This design was run with a modified .lib file in place of the original IHP SG13G2 PDK's. Gate delays, capacitances and power were changed (see the excerpt below), so these are not the results of the original IHP SG13G2. The PDK's .lef, .gds and wire RC files are unchanged.

File: src/rtl/cpu_control_unit.sv
// Multi-cycle control unit feeding a 16-bit ALU: fetch, decode, execute, memory, writeback, halt.
// Latency: 4 cycles per ALU/jump instruction, 5+N for loads/stores (N = dmem_ready wait cycles).
// Backpressure: the MEM state holds dmem_req and its address/data stable until dmem_ready is seen.
module cpu_control_unit #(
   parameter int ADDR_W = 8,
   parameter int DATA_W = 16
) (
   input  logic              clk,
   input  logic              rst,
   output logic              imem_en,
   output logic [ADDR_W-1:0] imem_addr,
   input  logic [15:0]       imem_rdata,
   output logic [3:0]        alu_opcode,
   output logic [DATA_W-1:0] alu_operand0,
   output logic [DATA_W-1:0] alu_operand1,
   input  logic [DATA_W-1:0] alu_result,
   input  logic              alu_zero,
   output logic              dmem_req,
   output logic              dmem_we,
   output logic [ADDR_W-1:0] dmem_addr,
   output logic [DATA_W-1:0] dmem_wdata,
   input  logic [DATA_W-1:0] dmem_rdata,
   input  logic              dmem_ready,
   output logic [ADDR_W-1:0] pc,
   output logic              halted
);

   // Opcode encodings used by the sequencer (the ALU decodes its own subset).
   localparam logic [3:0] OP_LDI   = 4'd10;
   localparam logic [3:0] OP_JMP   = 4'd11;
   localparam logic [3:0] OP_JMPZ  = 4'd12;
   localparam logic [3:0] OP_STORE = 4'd13;
   localparam logic [3:0] OP_LOAD  = 4'd14;
   localparam logic [3:0] OP_HALT  = 4'd15;

   typedef enum logic [2:0] {
      S_FETCH,
      S_DECODE,
      S_EXECUTE,
      S_MEM,
      S_WRITEBACK,
      S_HALT
   } state_t;

   state_t state_q;
   state_t state_d;

   // Architectural and pipeline state.
   logic [15:0]       ir_q;
   logic [DATA_W-1:0] result_q;
   logic              zflag_q;
   logic [ADDR_W-1:0] pc_q;
   logic [ADDR_W-1:0] pc_next;
   logic [DATA_W-1:0] regs_q [4];

   // Instruction fields of the current instruction register.
   logic [3:0] opc;
   logic [1:0] rd;
   logic [1:0] rs;
   logic [7:0] imm;

   // Decoded instruction classes.
   logic is_alu_op;
   logic is_mem_op;
   logic is_store;
   logic writes_rd;
   logic uses_imm;

   assign opc = ir_q[15:12];
   assign rd  = ir_q[11:10];
   assign rs  = ir_q[9:8];
   assign imm = ir_q[7:0];

   // ALU-class ops are the only ones allowed to touch zflag; 5 and 9 are NOPs.
   assign is_alu_op = (opc == 4'd1) || (opc == 4'd2) || (opc == 4'd3) || (opc == 4'd4) ||
                      (opc == 4'd6) || (opc == 4'd7) || (opc == 4'd8);
   assign is_store  = (opc == OP_STORE);
   assign is_mem_op = is_store || (opc == OP_LOAD);
   assign writes_rd = is_alu_op || (opc == OP_LDI) || (opc == OP_LOAD);
   assign uses_imm  = (opc >= OP_LDI);

   // ALU and memory operand routing straight from the instruction register.
   assign alu_opcode   = opc;
   assign alu_operand0 = regs_q[rd];
   assign alu_operand1 = uses_imm ? DATA_W'(imm) : regs_q[rs];
   assign dmem_we      = dmem_req && is_store;
   assign dmem_addr    = ADDR_W'(imm);
   assign dmem_wdata   = regs_q[rd];
   assign imem_addr    = pc_q;
   assign pc           = pc_q;

   // Next pc: jumps take the immediate, everything else steps with natural wrap.
   always_comb begin
      pc_next = pc_q + ADDR_W'(1);
      if ((opc == OP_JMP) || ((opc == OP_JMPZ) && zflag_q)) begin
         pc_next = ADDR_W'(imm);
      end
   end

   // State register.
   always_ff @(posedge clk) begin
      if (rst) begin
         state_q <= S_FETCH;
      end else begin
         state_q <= state_d;
      end
   end

   // Next-state logic and state-decoded strobes.
   always_comb begin
      state_d  = state_q;
      imem_en  = 1'b0;
      dmem_req = 1'b0;
      halted   = 1'b0;
      case (state_q)
         S_FETCH: begin
            imem_en = 1'b1;
            state_d = S_DECODE;
         end
         S_DECODE: begin
            // HALT is recognised from the fetched word so it never reaches EXECUTE.
            state_d = (imem_rdata[15:12] == OP_HALT) ? S_HALT : S_EXECUTE;
         end
         S_EXECUTE: begin
            state_d = is_mem_op ? S_MEM : S_WRITEBACK;
         end
         S_MEM: begin
            dmem_req = 1'b1;
            if (dmem_ready) begin
               state_d = S_WRITEBACK;
            end
         end
         S_WRITEBACK: begin
            state_d = S_FETCH;
         end
         S_HALT: begin
            halted = 1'b1;
         end
         default: begin
            state_d = S_FETCH;
         end
      endcase
   end

   // Datapath: instruction latch, result capture, flag, register file and pc updates.
   always_ff @(posedge clk) begin
      if (rst) begin
         ir_q     <= '0;
         result_q <= '0;
         zflag_q  <= 1'b0;
         pc_q     <= '0;
         for (int i = 0; i < 4; i++) begin
            regs_q[i] <= '0;
         end
      end else begin
         case (state_q)
            S_DECODE: begin
               ir_q <= imem_rdata;
            end
            S_EXECUTE: begin
               result_q <= alu_result;
               if (is_alu_op) begin
                  zflag_q <= alu_zero;
               end
            end
            S_MEM: begin
               // Load data is only valid in the cycle the memory signals ready.
               if (dmem_ready && !is_store) begin
                  result_q <= dmem_rdata;
               end
            end
            S_WRITEBACK: begin
               if (writes_rd) begin
                  regs_q[rd] <= result_q;
               end
               pc_q <= pc_next;
            end
            default: begin
            end
         endcase
      end
   end

endmodule

File: config.mk
export PLATFORM = ihp-sg13g2
export DESIGN_NAME = cpu_control_unit
export DESIGN_NICKNAME = d
export VERILOG_FILES = /design/src/rtl/cpu_control_unit.sv
export SDC_FILE = /design/constraint.sdc
export NUM_CORES = 1
export LEC_CHECK = 0
export ABC_AREA = 1
export ABC_CLOCK_PERIOD_IN_PS = 900
export BUFFER_PORTS_ARGS = -buffer_cell sg13g2_buf_2
export CAP_MARGIN = 20
export CORE_ASPECT_RATIO = 0.75
export CORE_MARGIN = 35
export CORE_UTILIZATION = 35
export DETAILED_ROUTE_END_ITERATION = 8
export LIB_FILES = /design/modified/sg13g2_stdcell_typ_1p20V_25C.lib
export PLACE_DENSITY = 0.63
export RECOVER_POWER = 25
export SYNTH_ARGS = -nofsm -noshare
export SYNTH_HDL_FRONTEND = slang
export SYNTH_SLANG_ARGS = --single-unit
export TNS_END_PERCENT = 30
File: constraint.sdc
create_clock -name clk -period 0.9 [get_ports clk]
set_input_delay 0.18 -clock clk [delete_from_list [all_inputs] [get_ports clk]]
set_output_delay 0.18 -clock clk [all_outputs]
set_load 0.02 [all_outputs]
File: ihp-sg13g2_excerpts/config.mk
# Some lines of ihp-sg13g2/config.mk
# A value set with ?= is a default, which the design's own settings replace.
export DONT_USE_CELLS += \
sg13g2_lgcp_1 \
sg13g2_sighold \
sg13g2_slgcp_1 \
sg13g2_dfrbp_2
export MIN_ROUTING_LAYER    ?= Metal2
export MAX_ROUTING_LAYER    ?= Metal5
File: ihp-sg13g2_excerpts/tech.lef
# Some lines of ihp-sg13g2/lef/sg13g2_tech.lef
LAYER Metal1
  TYPE ROUTING ;
  DIRECTION HORIZONTAL ;
  PITCH 0.42 ;
  WIDTH 0.16 ;
END Metal1
LAYER Metal2
  TYPE ROUTING ;
  DIRECTION VERTICAL ;
  PITCH 0.48 ;
  WIDTH 0.20 ;
END Metal2
LAYER Metal3
  TYPE ROUTING ;
  DIRECTION HORIZONTAL ;
  PITCH 0.42 ;
  WIDTH 0.20 ;
END Metal3
LAYER Metal4
  TYPE ROUTING ;
  DIRECTION VERTICAL ;
  PITCH 0.48 ;
  WIDTH 0.20 ;
END Metal4
LAYER Metal5
  TYPE ROUTING ;
  DIRECTION HORIZONTAL ;
  PITCH 0.42 ;
  WIDTH 0.20 ;
END Metal5
# Some lines of ihp-sg13g2/lef/sg13g2_stdcell.lef
SITE CoreSite
  CLASS CORE ;
  SIZE 0.48 BY 3.78 ;
END CoreSite
File: ihp-sg13g2_excerpts/setRC.tcl
# Some lines of ihp-sg13g2/setRC.tcl
# Resistance in kohm and capacitance in pF, per um of wire. Final timing uses extracted values instead.
set_layer_rc -layer Metal2 -resistance 2.53519E-03 -capacitance 1.69121E-04
set_layer_rc -layer Metal3 -resistance 1.54329E-03 -capacitance 1.82832E-04
set_layer_rc -layer Metal4 -resistance 6.31424E-04 -capacitance 1.66454E-04
set_layer_rc -layer Metal5 -resistance 6.84051E-04 -capacitance 8.57431E-05
set_wire_rc -signal -resistance 2.07259E-03 -capacitance 1.73072E-04
set_wire_rc -clock -resistance 2.48603E-03 -capacitance 1.44812E-04
File: ihp-sg13g2_excerpts/modified/cells.lib
/* modified .lib: these are not the original PDK's values */
/* An excerpt, not the whole library; the values are the modified ones that the flow read. Cells:
   for some kinds of gate, the type with the most instances after synthesis. It also covers part of
   the worst setup path after synthesis. Delay tables are given for some arcs of that path, cut to
   the rows and columns near its slews and loads. Of an arc's conditions, only those that set its
   delay on the path are kept. The other tables are samples, cut to their first index points.
   Everything else is left out. */
/* /design/modified/sg13g2_stdcell_typ_1p20V_25C.lib (modified) */
library (sg13g2_stdcell_typ_1p20V_25C) {
  delay_model : table_lookup;
  capacitive_load_unit (1,pf);
  leakage_power_unit : "1pW";
  time_unit : "1ns";
  voltage_unit : "1V";
  input_threshold_pct_fall : 50;
  input_threshold_pct_rise : 50;
  nom_voltage : 1.2;
  output_threshold_pct_fall : 50;
  output_threshold_pct_rise : 50;
  slew_lower_threshold_pct_fall : 20;
  slew_lower_threshold_pct_rise : 20;
  slew_upper_threshold_pct_fall : 80;
  slew_upper_threshold_pct_rise : 80;
  power_lut_template (POWER_7x7ds1) {
    variable_1 : input_transition_time;
    variable_2 : total_output_net_capacitance;
  }
  lu_table_template (TIMING_DELAY_7x7ds1) {
    variable_1 : input_net_transition;
    variable_2 : total_output_net_capacitance;
  }
  power_lut_template (passive_POWER_7x1ds1) {
    variable_1 : input_transition_time;
  }
  cell (sg13g2_a21oi_1) {
    area : 9.072;
    cell_leakage_power : 137.372;
    pin (Y) {
      direction : "output";
      function : "!((A1*A2)+B1)";
      timing () {
        related_pin : "B1";
        timing_sense : negative_unate;
        timing_type : combinational;
        when : "(A1 * !A2)";
        cell_fall (TIMING_DELAY_7x7ds1) {
          index_1 ("0.0186, 0.0966");
          index_2 ("0.001, 0.0234");
          values ( \
            "0.013134, 0.0438683", \
            "0.0259886, 0.0711086" \
          );
        }
      }
      internal_power () {
        related_pin : "B1";
        rise_power (POWER_7x7ds1) {
          index_1 ("0.0186, 0.0966");
          index_2 ("0.001, 0.0234, 0.039");
          values ( \
            "0.00308669, 0.00370255, 0.00364574", \
            "0.00300488, 0.00336001, 0.00342612" \
          );
        }
      }
    }
    pin (A1) {
      direction : "input";
      capacitance : 0.00355643;
    }
    pin (A2) {
      direction : "input";
      capacitance : 0.0035984;
    }
    pin (B1) {
      direction : "input";
      capacitance : 0.00339638;
    }
  }
  cell (sg13g2_and2_1) {
    area : 9.072;
    cell_leakage_power : 184.397;
    pin (X) {
      direction : "output";
      function : "(A*B)";
      timing () {
        related_pin : "A";
        timing_sense : positive_unate;
        timing_type : combinational;
        cell_rise (TIMING_DELAY_7x7ds1) {
          index_1 ("0.0186, 0.0966");
          index_2 ("0.001, 0.0234, 0.039");
          values ( \
            "0.0656345, 0.133731, 0.176997", \
            "0.0975023, 0.166563, 0.209753" \
          );
        }
      }
    }
    pin (A) {
      direction : "input";
      capacitance : 0.00231373;
    }
    pin (B) {
      direction : "input";
      capacitance : 0.00230787;
    }
  }
  cell (sg13g2_buf_1) {
    area : 7.2576;
    cell_leakage_power : 179.817;
    pin (X) {
      direction : "output";
      function : "A";
    }
    pin (A) {
      direction : "input";
      capacitance : 0.00258026;
    }
  }
  cell (sg13g2_buf_2) {
    area : 9.072;
    pin (X) {
      direction : "output";
      function : "A";
      timing () {
        related_pin : "A";
        timing_sense : positive_unate;
        timing_type : combinational;
        cell_rise (TIMING_DELAY_7x7ds1) {
          index_1 ("0.0186, 0.0966, 0.174");
          index_2 ("0.001, 0.0468");
          values ( \
            "0.0313982, 0.0706731", \
            "0.0523647, 0.0922449", \
            "0.0659305, 0.10664" \
          );
        }
      }
    }
    pin (A) {
      direction : "input";
      capacitance : 0.00298596;
    }
  }
  cell (sg13g2_dfrbpq_1) {
    area : 48.9888;
    cell_leakage_power : 878.088;
    pin (Q) {
      direction : "output";
      function : "IQ";
      timing () {
        related_pin : "CLK";
        timing_sense : non_unate;
        timing_type : rising_edge;
        cell_fall (TIMING_DELAY_7x7ds1) {
          index_1 ("0.0186, 0.0966");
          index_2 ("0.001, 0.0234");
          values ( \
            "0.146571, 0.198662", \
            "0.182299, 0.23451" \
          );
        }
      }
    }
    pin (CLK) {
      direction : "input";
      capacitance : 0.00315744;
      internal_power () {
        rise_power (passive_POWER_7x1ds1) {
          index_1 ("0.0186, 0.0966");
          values ( \
            "0.0117096, 0.0113001" \
          );
        }
      }
    }
    pin (D) {
      direction : "input";
      capacitance : 0.00161837;
    }
    pin (RESET_B) {
      direction : "input";
      capacitance : 0.00579879;
    }
    ff (IQ,IQN) {
      clear : "RESET_B'";
      clocked_on : "CLK";
      next_state : "D";
    }
  }
  cell (sg13g2_inv_1) {
    area : 5.4432;
    cell_leakage_power : 100.175;
    pin (Y) {
      direction : "output";
      function : "!(A)";
    }
    pin (A) {
      direction : "input";
      capacitance : 0.0030395;
    }
  }
  cell (sg13g2_inv_4) {
    area : 10.8864;
    pin (Y) {
      direction : "output";
      function : "!(A)";
      timing () {
        related_pin : "A";
        timing_sense : negative_unate;
        timing_type : combinational;
        cell_rise (TIMING_DELAY_7x7ds1) {
          index_1 ("0.0186, 0.0966");
          index_2 ("0.001, 0.0936, 0.156");
          values ( \
            "0.0137022, 0.0692159, 0.104809", \
            "0.0254741, 0.103996, 0.140966" \
          );
        }
      }
    }
    pin (A) {
      direction : "input";
      capacitance : 0.0118944;
    }
  }
  cell (sg13g2_mux2_1) {
    area : 18.144;
    cell_leakage_power : 352.265;
    pin (X) {
      direction : "output";
      function : "(!S*A0)+(S*A1)";
      timing () {
        related_pin : "A0";
        timing_sense : positive_unate;
        timing_type : combinational;
        cell_rise (TIMING_DELAY_7x7ds1) {
          index_1 ("0.0186, 0.0966, 0.174");
          index_2 ("0.001, 0.0234, 0.039");
          values ( \
            "0.0754296, 0.142855, 0.185236", \
            "0.109336, 0.177079, 0.219553", \
            "0.13241, 0.201005, 0.243615" \
          );
        }
      }
    }
    pin (A0) {
      direction : "input";
      capacitance : 0.00239127;
    }
    pin (A1) {
      direction : "input";
      capacitance : 0.00248076;
    }
    pin (S) {
      direction : "input";
      capacitance : 0.00434327;
    }
  }
  cell (sg13g2_nand2_1) {
    area : 7.2576;
    cell_leakage_power : 113.744;
    pin (Y) {
      direction : "output";
      function : "!(A*B)";
      timing () {
        related_pin : "A";
        timing_sense : negative_unate;
        timing_type : combinational;
        cell_rise (TIMING_DELAY_7x7ds1) {
          index_1 ("0.0186, 0.0966");
          index_2 ("0.001, 0.0234");
          values ( \
            "0.0218093, 0.0833859", \
            "0.0419574, 0.124332" \
          );
        }
      }
    }
    pin (A) {
      direction : "input";
      capacitance : 0.00297251;
    }
    pin (B) {
      direction : "input";
      capacitance : 0.00306746;
    }
  }
  cell (sg13g2_nor2_1) {
    area : 7.2576;
    cell_leakage_power : 92.0451;
    pin (Y) {
      direction : "output";
      function : "!(A+B)";
    }
    pin (A) {
      direction : "input";
      capacitance : 0.00331434;
    }
    pin (B) {
      direction : "input";
      capacitance : 0.00318178;
    }
  }
  cell (sg13g2_nor3_2) {
    area : 16.3296;
    pin (Y) {
      direction : "output";
      function : "!(A+B+C)";
      timing () {
        related_pin : "C";
        timing_sense : negative_unate;
        timing_type : combinational;
        cell_rise (TIMING_DELAY_7x7ds1) {
          index_1 ("0.0186, 0.0966");
          index_2 ("0.001, 0.0468, 0.078");
          values ( \
            "0.0328715, 0.180003, 0.277439", \
            "0.0493645, 0.200816, 0.29876" \
          );
        }
      }
    }
    pin (A) {
      direction : "input";
      capacitance : 0.00627806;
    }
    pin (B) {
      direction : "input";
      capacitance : 0.00626946;
    }
    pin (C) {
      direction : "input";
      capacitance : 0.00607332;
    }
  }
  cell (sg13g2_o21ai_1) {
    area : 9.072;
    cell_leakage_power : 278.608;
    pin (Y) {
      direction : "output";
      function : "!((A1+A2)*B1)";
      timing () {
        related_pin : "A2";
        timing_sense : negative_unate;
        timing_type : combinational;
        cell_rise (TIMING_DELAY_7x7ds1) {
          index_1 ("0.0186, 0.0966");
          index_2 ("0.001, 0.0234, 0.039");
          values ( \
            "0.0321661, 0.119, 0.178055", \
            "0.0483436, 0.138596, 0.197844" \
          );
        }
      }
      internal_power () {
        related_pin : "B1";
        rise_power (POWER_7x7ds1) {
          index_1 ("0.0186, 0.0966");
          index_2 ("0.001, 0.0234, 0.039");
          values ( \
            "0.00182971, 0.00238457, 0.00237633", \
            "0.00166401, 0.00212956, 0.00217166" \
          );
        }
      }
    }
    pin (A1) {
      direction : "input";
      capacitance : 0.00411329;
    }
    pin (A2) {
      direction : "input";
      capacitance : 0.00407553;
    }
    pin (B1) {
      direction : "input";
      capacitance : 0.00391575;
    }
  }
  cell (sg13g2_tiehi) {
    area : 7.2576;
    cell_leakage_power : 98.7124;
    pin (L_HI) {
      direction : "output";
      function : "1";
    }
  }
}
The following results are with the modified .lib, not the original.
Yosys cells after proc, flatten, opt, wreduce, memory -nomap -nowiden. Memories as Yosys holds them, arrays and structs flattened. A register that Yosys moved wholly into a read port is not among the register bits. Cells that the tools add are included.

Multiplexer cells: 24. Bitwise gates (word level): 1. Order comparisons: 1. Add/sub/neg operators: 1. Equality and inequality tests: 20. Reductions and logical operators: 20.

Operators with widths (number): $mux 16 (3); $pmux 16 s2 (1); $eq 4x4->1 const B (7); $reduce_or 16->1 (1); $pmux 3 s5 (1); $eq 4x3->1 const B (3); $logic_or 1x1->1 (10); $mux 1 (10); $mux 2 (5); $mux 3 (3); $add 8x1->8 const B (1); $eq 4x2->1 const B (2); $mux 8 (1); $eq 3x2->1 const B (2); $eq 3x3->1 const B (2); $reduce_and 2->1 (3); $eq 4x1->1 const B (1); $ge 4x4->1 const B (1); $ne 2x2->1 const B (2); $eq 3x1->1 const B (1); $logic_and 1x1->1 (3); $logic_not 3->1 (1); $reduce_bool 2->1 (1); $logic_not 1->1 (1); $not 1->1 (1).

Input port bits: 52. Memories: 1. Bits in registers: 44. Output and inout port bits: 80. Word-level logic and storage cells: 73. Memory bits (writable): 64.

Memory list: regs_q (depth 4, width 16, read ports 2, clocked after Yosys merged registers in 2, write ports 4, line 54) `logic [DATA_W-1:0] regs_q [4];`.

Depth between registers and ports, before layout.
Depth after elaboration: 15. Mapped depth: 12. Gate-level depth less buffers: 10.

Least setup slack after synthesis. Ideal clock, no wire load.

Path kind: register to register. Start point: reg state_q[2]. End point: reg result_q[1]. Path slack: 0.016 ns. Stages on the path, launching flop included: 13. Period minus slack after synthesis: 0.884 ns. Buffers on the path: 2. Arrival time: 0.772 ns. Path through: dfrbpq_1 inv_4 nand2_1 nor2_1 buf_2 inv_1 nor3_2 nor2_1 nand2_1 inv_1 buf_2 o21ai_1 a21oi_1.

Cells in the longest elaborated chain, start to end: 3.

Ends and longest elaborated chain: start: declaration (line 45) `state_t state_q;`; start signal: assignment (line 105) `state_q <= state_d;`; $eq 3x2->1 (line 156) `case (state_q)`; $ne 2x2->1 (no line) / $reduce_bool 2->1 (equally long branches); $reduce_and 2->1 (no line); end signal: assignment (line 161) `result_q <= alu_result;`; end signal: assignment (line 169) `result_q <= dmem_rdata;`; end: declaration (line 50) `logic [DATA_W-1:0] result_q;`.

Parallel ways exist; a longest one is shown, timed or not. A chain may end at the register's enable or synchronous reset.

Cells and area after synthesis, for the excerpt's cell types.
Cells by type: nand2_1 (number 129, area 936.2 µm²); a21oi_1 (number 123, area 1115.9 µm²); dfrbpq_1 (number 112, area 5486.7 µm²); o21ai_1 (number 106, area 961.6 µm²); inv_1 (number 84, area 457.2 µm²); buf_1 (number 71, area 515.3 µm²); nor2_1 (number 29, area 210.5 µm²); mux2_1 (number 16, area 290.3 µm²); buf_2 (number 10, area 90.7 µm²); nor3_2 (number 2, area 32.7 µm²); inv_4 (number 2, area 21.8 µm²); and2_1 (number 1, area 9.1 µm²); tiehi (number 1, area 7.3 µm²); types not in the excerpt (16) (number 88, area 945.9 µm²); all cells (number 774, area 11081.1 µm²).

Cell delays on the worst setup path before layout. Ideal clock, no wire load.

Path kind: register to register. Clock arrival at the launching flip-flop: 0.0000 ns.

Arcs: dfrbpq_1 (pins CLK to Q, edges rise to fall, input slew 0.0000 ns, load 0.0184 pF, arc delay 0.1784 ns); inv_4 (pins A to Y, edges fall to rise, input slew 0.0610 ns, load 0.0126 pF, arc delay 0.0286 ns); nand2_1 (pins A to Y, edges rise to fall, input slew 0.0229 ns, load 0.0096 pF, arc delay 0.0650 ns); nor2_1 (pins B to Y, edges fall to rise, input slew 0.0666 ns, load 0.0030 pF, arc delay 0.0442 ns); buf_2 (pins A to X, edges rise to rise, input slew 0.0378 ns, load 0.0240 pF, arc delay 0.0563 ns); inv_1 (pins A to Y, edges rise to fall, input slew 0.0337 ns, load 0.0088 pF, arc delay 0.0359 ns); nor3_2 (pins C to Y, edges fall to rise, input slew 0.0294 ns, load 0.0233 pF, arc delay 0.1070 ns); nor2_1 (pins B to Y, edges rise to fall, input slew 0.1289 ns, load 0.0029 pF, arc delay 0.0393 ns); nand2_1 (pins A to Y, edges fall to rise, input slew 0.0264 ns, load 0.0031 pF, arc delay 0.0298 ns); inv_1 (pins A to Y, edges rise to fall, input slew 0.0373 ns, load 0.0165 pF, arc delay 0.0534 ns); buf_2 (pins A to X, edges fall to fall, input slew 0.0480 ns, load 0.0385 pF, arc delay 0.0703 ns); o21ai_1 (pins A2 to Y, edges fall to rise, input slew 0.0394 ns, load 0.0035 pF, arc delay 0.0462 ns); a21oi_1 (pins B1 to Y, edges rise to fall, input slew 0.0407 ns, load 0.0016 pF, arc delay 0.0178 ns).

Arrival time: 0.7720 ns. Required time: 0.7876 ns. Path slack: 0.0157 ns.

The following results are with the modified .lib, not the original.
==> impl_metrics.tcl <==
set metrics [dict create \
    crit_family "buffers and inverters" \
    die_width_microns 275 \
    post-route-period-util_pct 107 \
    syn2layout_area_growth_pct 38.2 \
    firstDrtPassIters 5 \
    path_common_cell "buf_2" \
    synth_area_leaders "dfrbpq_1, a21oi_1, o21ai_1" \
    synth.avg_cell_area_sq_um 14.3 \
    die-area_sq_um 61700 \
    synthSimpleGateAreaFrac_pct 14.4 \
    clock_sinks 112 \
    peakVddDrop_mv 11.6 \
    clkTransAtPathRegs_ps 20 \
    floorplan.rows 40 \
    final_cell_area_sq_um 15300 \
    cp-end-kind "primary output" \
    min-delay-start "imem_rdata[3]" \
    synth_top_cell_area_share_pct 49.5 \
    run_status "finished with violations" \
    drv_slew 0 \
    relSlewSlack_pct 92.9 \
    switching_share_pct 22.0 \
    routed-via-count 5885 \
    root_buffer "buf_8" \
    skew_ps 7.11 \
    gp_congestion 0.517 \
    fill_cells 1851 \
    pin_count 132 \
    route.detailed.wl_per_inst_microns 26.7 \
    cp.required_ps 720 \
    synth-compound-area-share_pct 22.9 \
    routed_via_density 5.38 \
    max_freq_mhz 1040 \
    yosysSeqAreaShare_pct 49.5 \
    detail-route-antenna-nets 0 \
    wirelength_microns 29200 \
    drv_fanout 1 \
    ys_ff_latch 112 \
    synth_comb_area_leader "compound AO/OA/AOI/OAI gates" \
    crit_type "register to primary output" \
    place_area_sq_um 13500 \
    max_stage_delay_ps 170 \
    critPathSlowestCell "dfrbpq_1" \
    switchingPower_mw 3.84 \
    cp_num_buf_inv 5 \
    taps 0 \
    reg2reg_from "ir_q[14]$_SDFFE_PP0P_" \
    synth_cell_types 29 \
    drive_above_1_share_pct 27.5 \
    ff2ff_setup_slack_ps -30 \
    cts_buffer_depth 2 \
    core_sq_um 31000 \
    setup_tns_ps -1040 \
    fin_crit_ps 965 \
    powerDensity_nw_per_um2 1140 \
    violations "fanout limit, setup timing" \
    hold_viol 0 \
    cts_buffers 17 \
    die_h_microns 224 \
    antenna_found_initial 0 \
    synth.mux.area_fraction_pct 2.62 \
    grt_overflow_total 0 \
    worstMarginPinSlew_ps 178 \
    drt_iter0_drc 293 \
    nets 1148 \
    grt_pass1_vias 5980 \
    syn_inst 774 \
    ys_warn_count 1 \
    syn_area_sq_um 11100 \
    power.internal_mw 13.6 \
    grt_pass1_wl_microns 42100 \
    synth-xor-area-share_pct 0 \
    port_buffers 131 \
    fin_ws_ps -64.7 \
    drcViolationCount 0 \
    n_antenna_cell 0 \
    setup_viol 61 \
    grt_start_max_net_pins 17 \
    cts_tree "built" \
    critPathLaunchType "register" \
    combPwrFrac_pct 23.6 \
    yosys.area.top_type "dfrbpq_1" \
    pwr-share-seq_pct 45.8 \
    hold_path.class "input pin to register" \
    start_util_pct 35.8 \
    cp_max_fo 7 \
    rsz0062_at_grt "yes" \
    grt.total_usage_pct 6.03 \
    cp.arrival_ps 780 \
    leakagePower_nw 1800 \
    maxCapViolCount 0 \
    cp_cell_sequence "buf_8 -> buf_16 -> buf_2 -> buf_1 -> nand2_1 -> a22oi_1 -> a21oi_1 -> buf_2" \
    clock_power_share_pct 30.6 \
    cts.htree.levels 4 \
    clock_latency_ps 170 \
    dp_hpwl_microns 23600 \
]
## worst paths after layout
check,end,cells past startpoint
worst max-delay path,alu_operand1[6],8
worst min-delay path,ir_q[3]$_SDFFE_PP0P_,3
worst max register to register,regs_q[1][15]$_SDFFCE_PN0P_,13
worst min register to register,zflag_q$_SDFFE_PP0P_,2
## power groups by stage
stage,Sequential (mW),Combinational [mW],Clock [mW]
4_1_cts,7.95,3.84,5.40
3_3_place_gp,7.96,3.31,0
6_report,7.97,4.11,5.33
5_1_grt,8.00,4.40,5.56
3_5_place_dp,7.96,3.33,0
2_1_floorplan,7.84,1.96,0
## metal layers
metal   global-route usage (%)  up-vias  routed length, microns
Metal5                       0        -                      14
Metal4                       0        4                     437
Metal3                    10.7       96                   13700
Metal2                    13.7     2630                   15000
Metal1                       -     3155                       -
## state kept, by name, indices dropped and copies added, names as in the netlist, named ones only
name and flops:
zflag_q 1, regs_q 64, ir_q 16, result_q 16, state_q 3, imem_addr 8
## cell usage in the layout, fill, tap and decap left out, types with 5 or more instances in the layout
cell	count
buf_2	151
a21oi_1	117
tiehi	112
o21ai_1	106
dfrbpq_1	106
nand2_1	87
inv_1	79
buf_1	75
nand2_2	44
buf_8	34
a22oi_1	32
nor2_1	22
nor2b_1	22
buf_16	21
mux2_1	16
buf_4	12
nor2_2	11
a21oi_2	9
dfrbpq_2	6
inv_2	5
nand2b_1	5
## area by class of cell
| type | instances | area, sq um | area share [%] |
|---|---|---|---|
| Inverter | 88 | 517 | 3.38 |
| Sequential cell | 112 | 5500 | 35.9 |
| Tie cell | 112 | 813 | 5.31 |
| Multi-Input combinational cell | 489 | 4640 | 30.3 |
| Clock buffer | 17 | 749 | 4.89 |
| Timing Repair Buffer | 276 | 3090 | 20.2 |
## metrics by stage
stage	std cells	setup slack, ps	util (%)	power (mW)	hold slack, ps
final	1094	-64.7	49.4	17.4	127
after global routing	1094	-111	49.4	18.0	117
after CTS	1079	-72.0	47.7	17.2	113
after detailed placement	1040	-30.3	43.4	11.3	259
after global placement	1040	15.7	43.4	11.3	255
after floorplan	885	15.7	-	9.80	242
## cells by family (layout without fill, tap and decap cells)
logic type             count (synthesis)  in the layout
AO/OA/AOI/OAI                        269            269
other                                  1            112
multiplexers                          16             16
AND/OR/NAND/NOR                      204            204
buffers and inverters                172            381
flip-flops                           112            112
## tightest hold or removal path: cells and delay by family
family	cells	cell delay, ps
buffers and inverters	2	50
AO/OA/AOI/OAI	1	30
## synth_stat cells (all sizes together)
cell	number
a221oi	3
mux2	16
nor2	33
nand4	1
buf	84
a22oi	32
a21oi	126
and2	1
a21o	2
nand2	131
o21ai	106
nand3b	1
nor2b	23
inv	88
nor3	6
tiehi	1
nand2b	5
dfrbpq	112
nand3	3
## timing repair
action | in CTS | in global routing
gates resized for setup | 75 | 78
setup endpoints to repair | 101 | 139
setup buffers | 22 | 17
hold buffers | 0 | 0
pin swaps | 19 | 27
No activity file was read; power rests on OpenSTA's default activity.
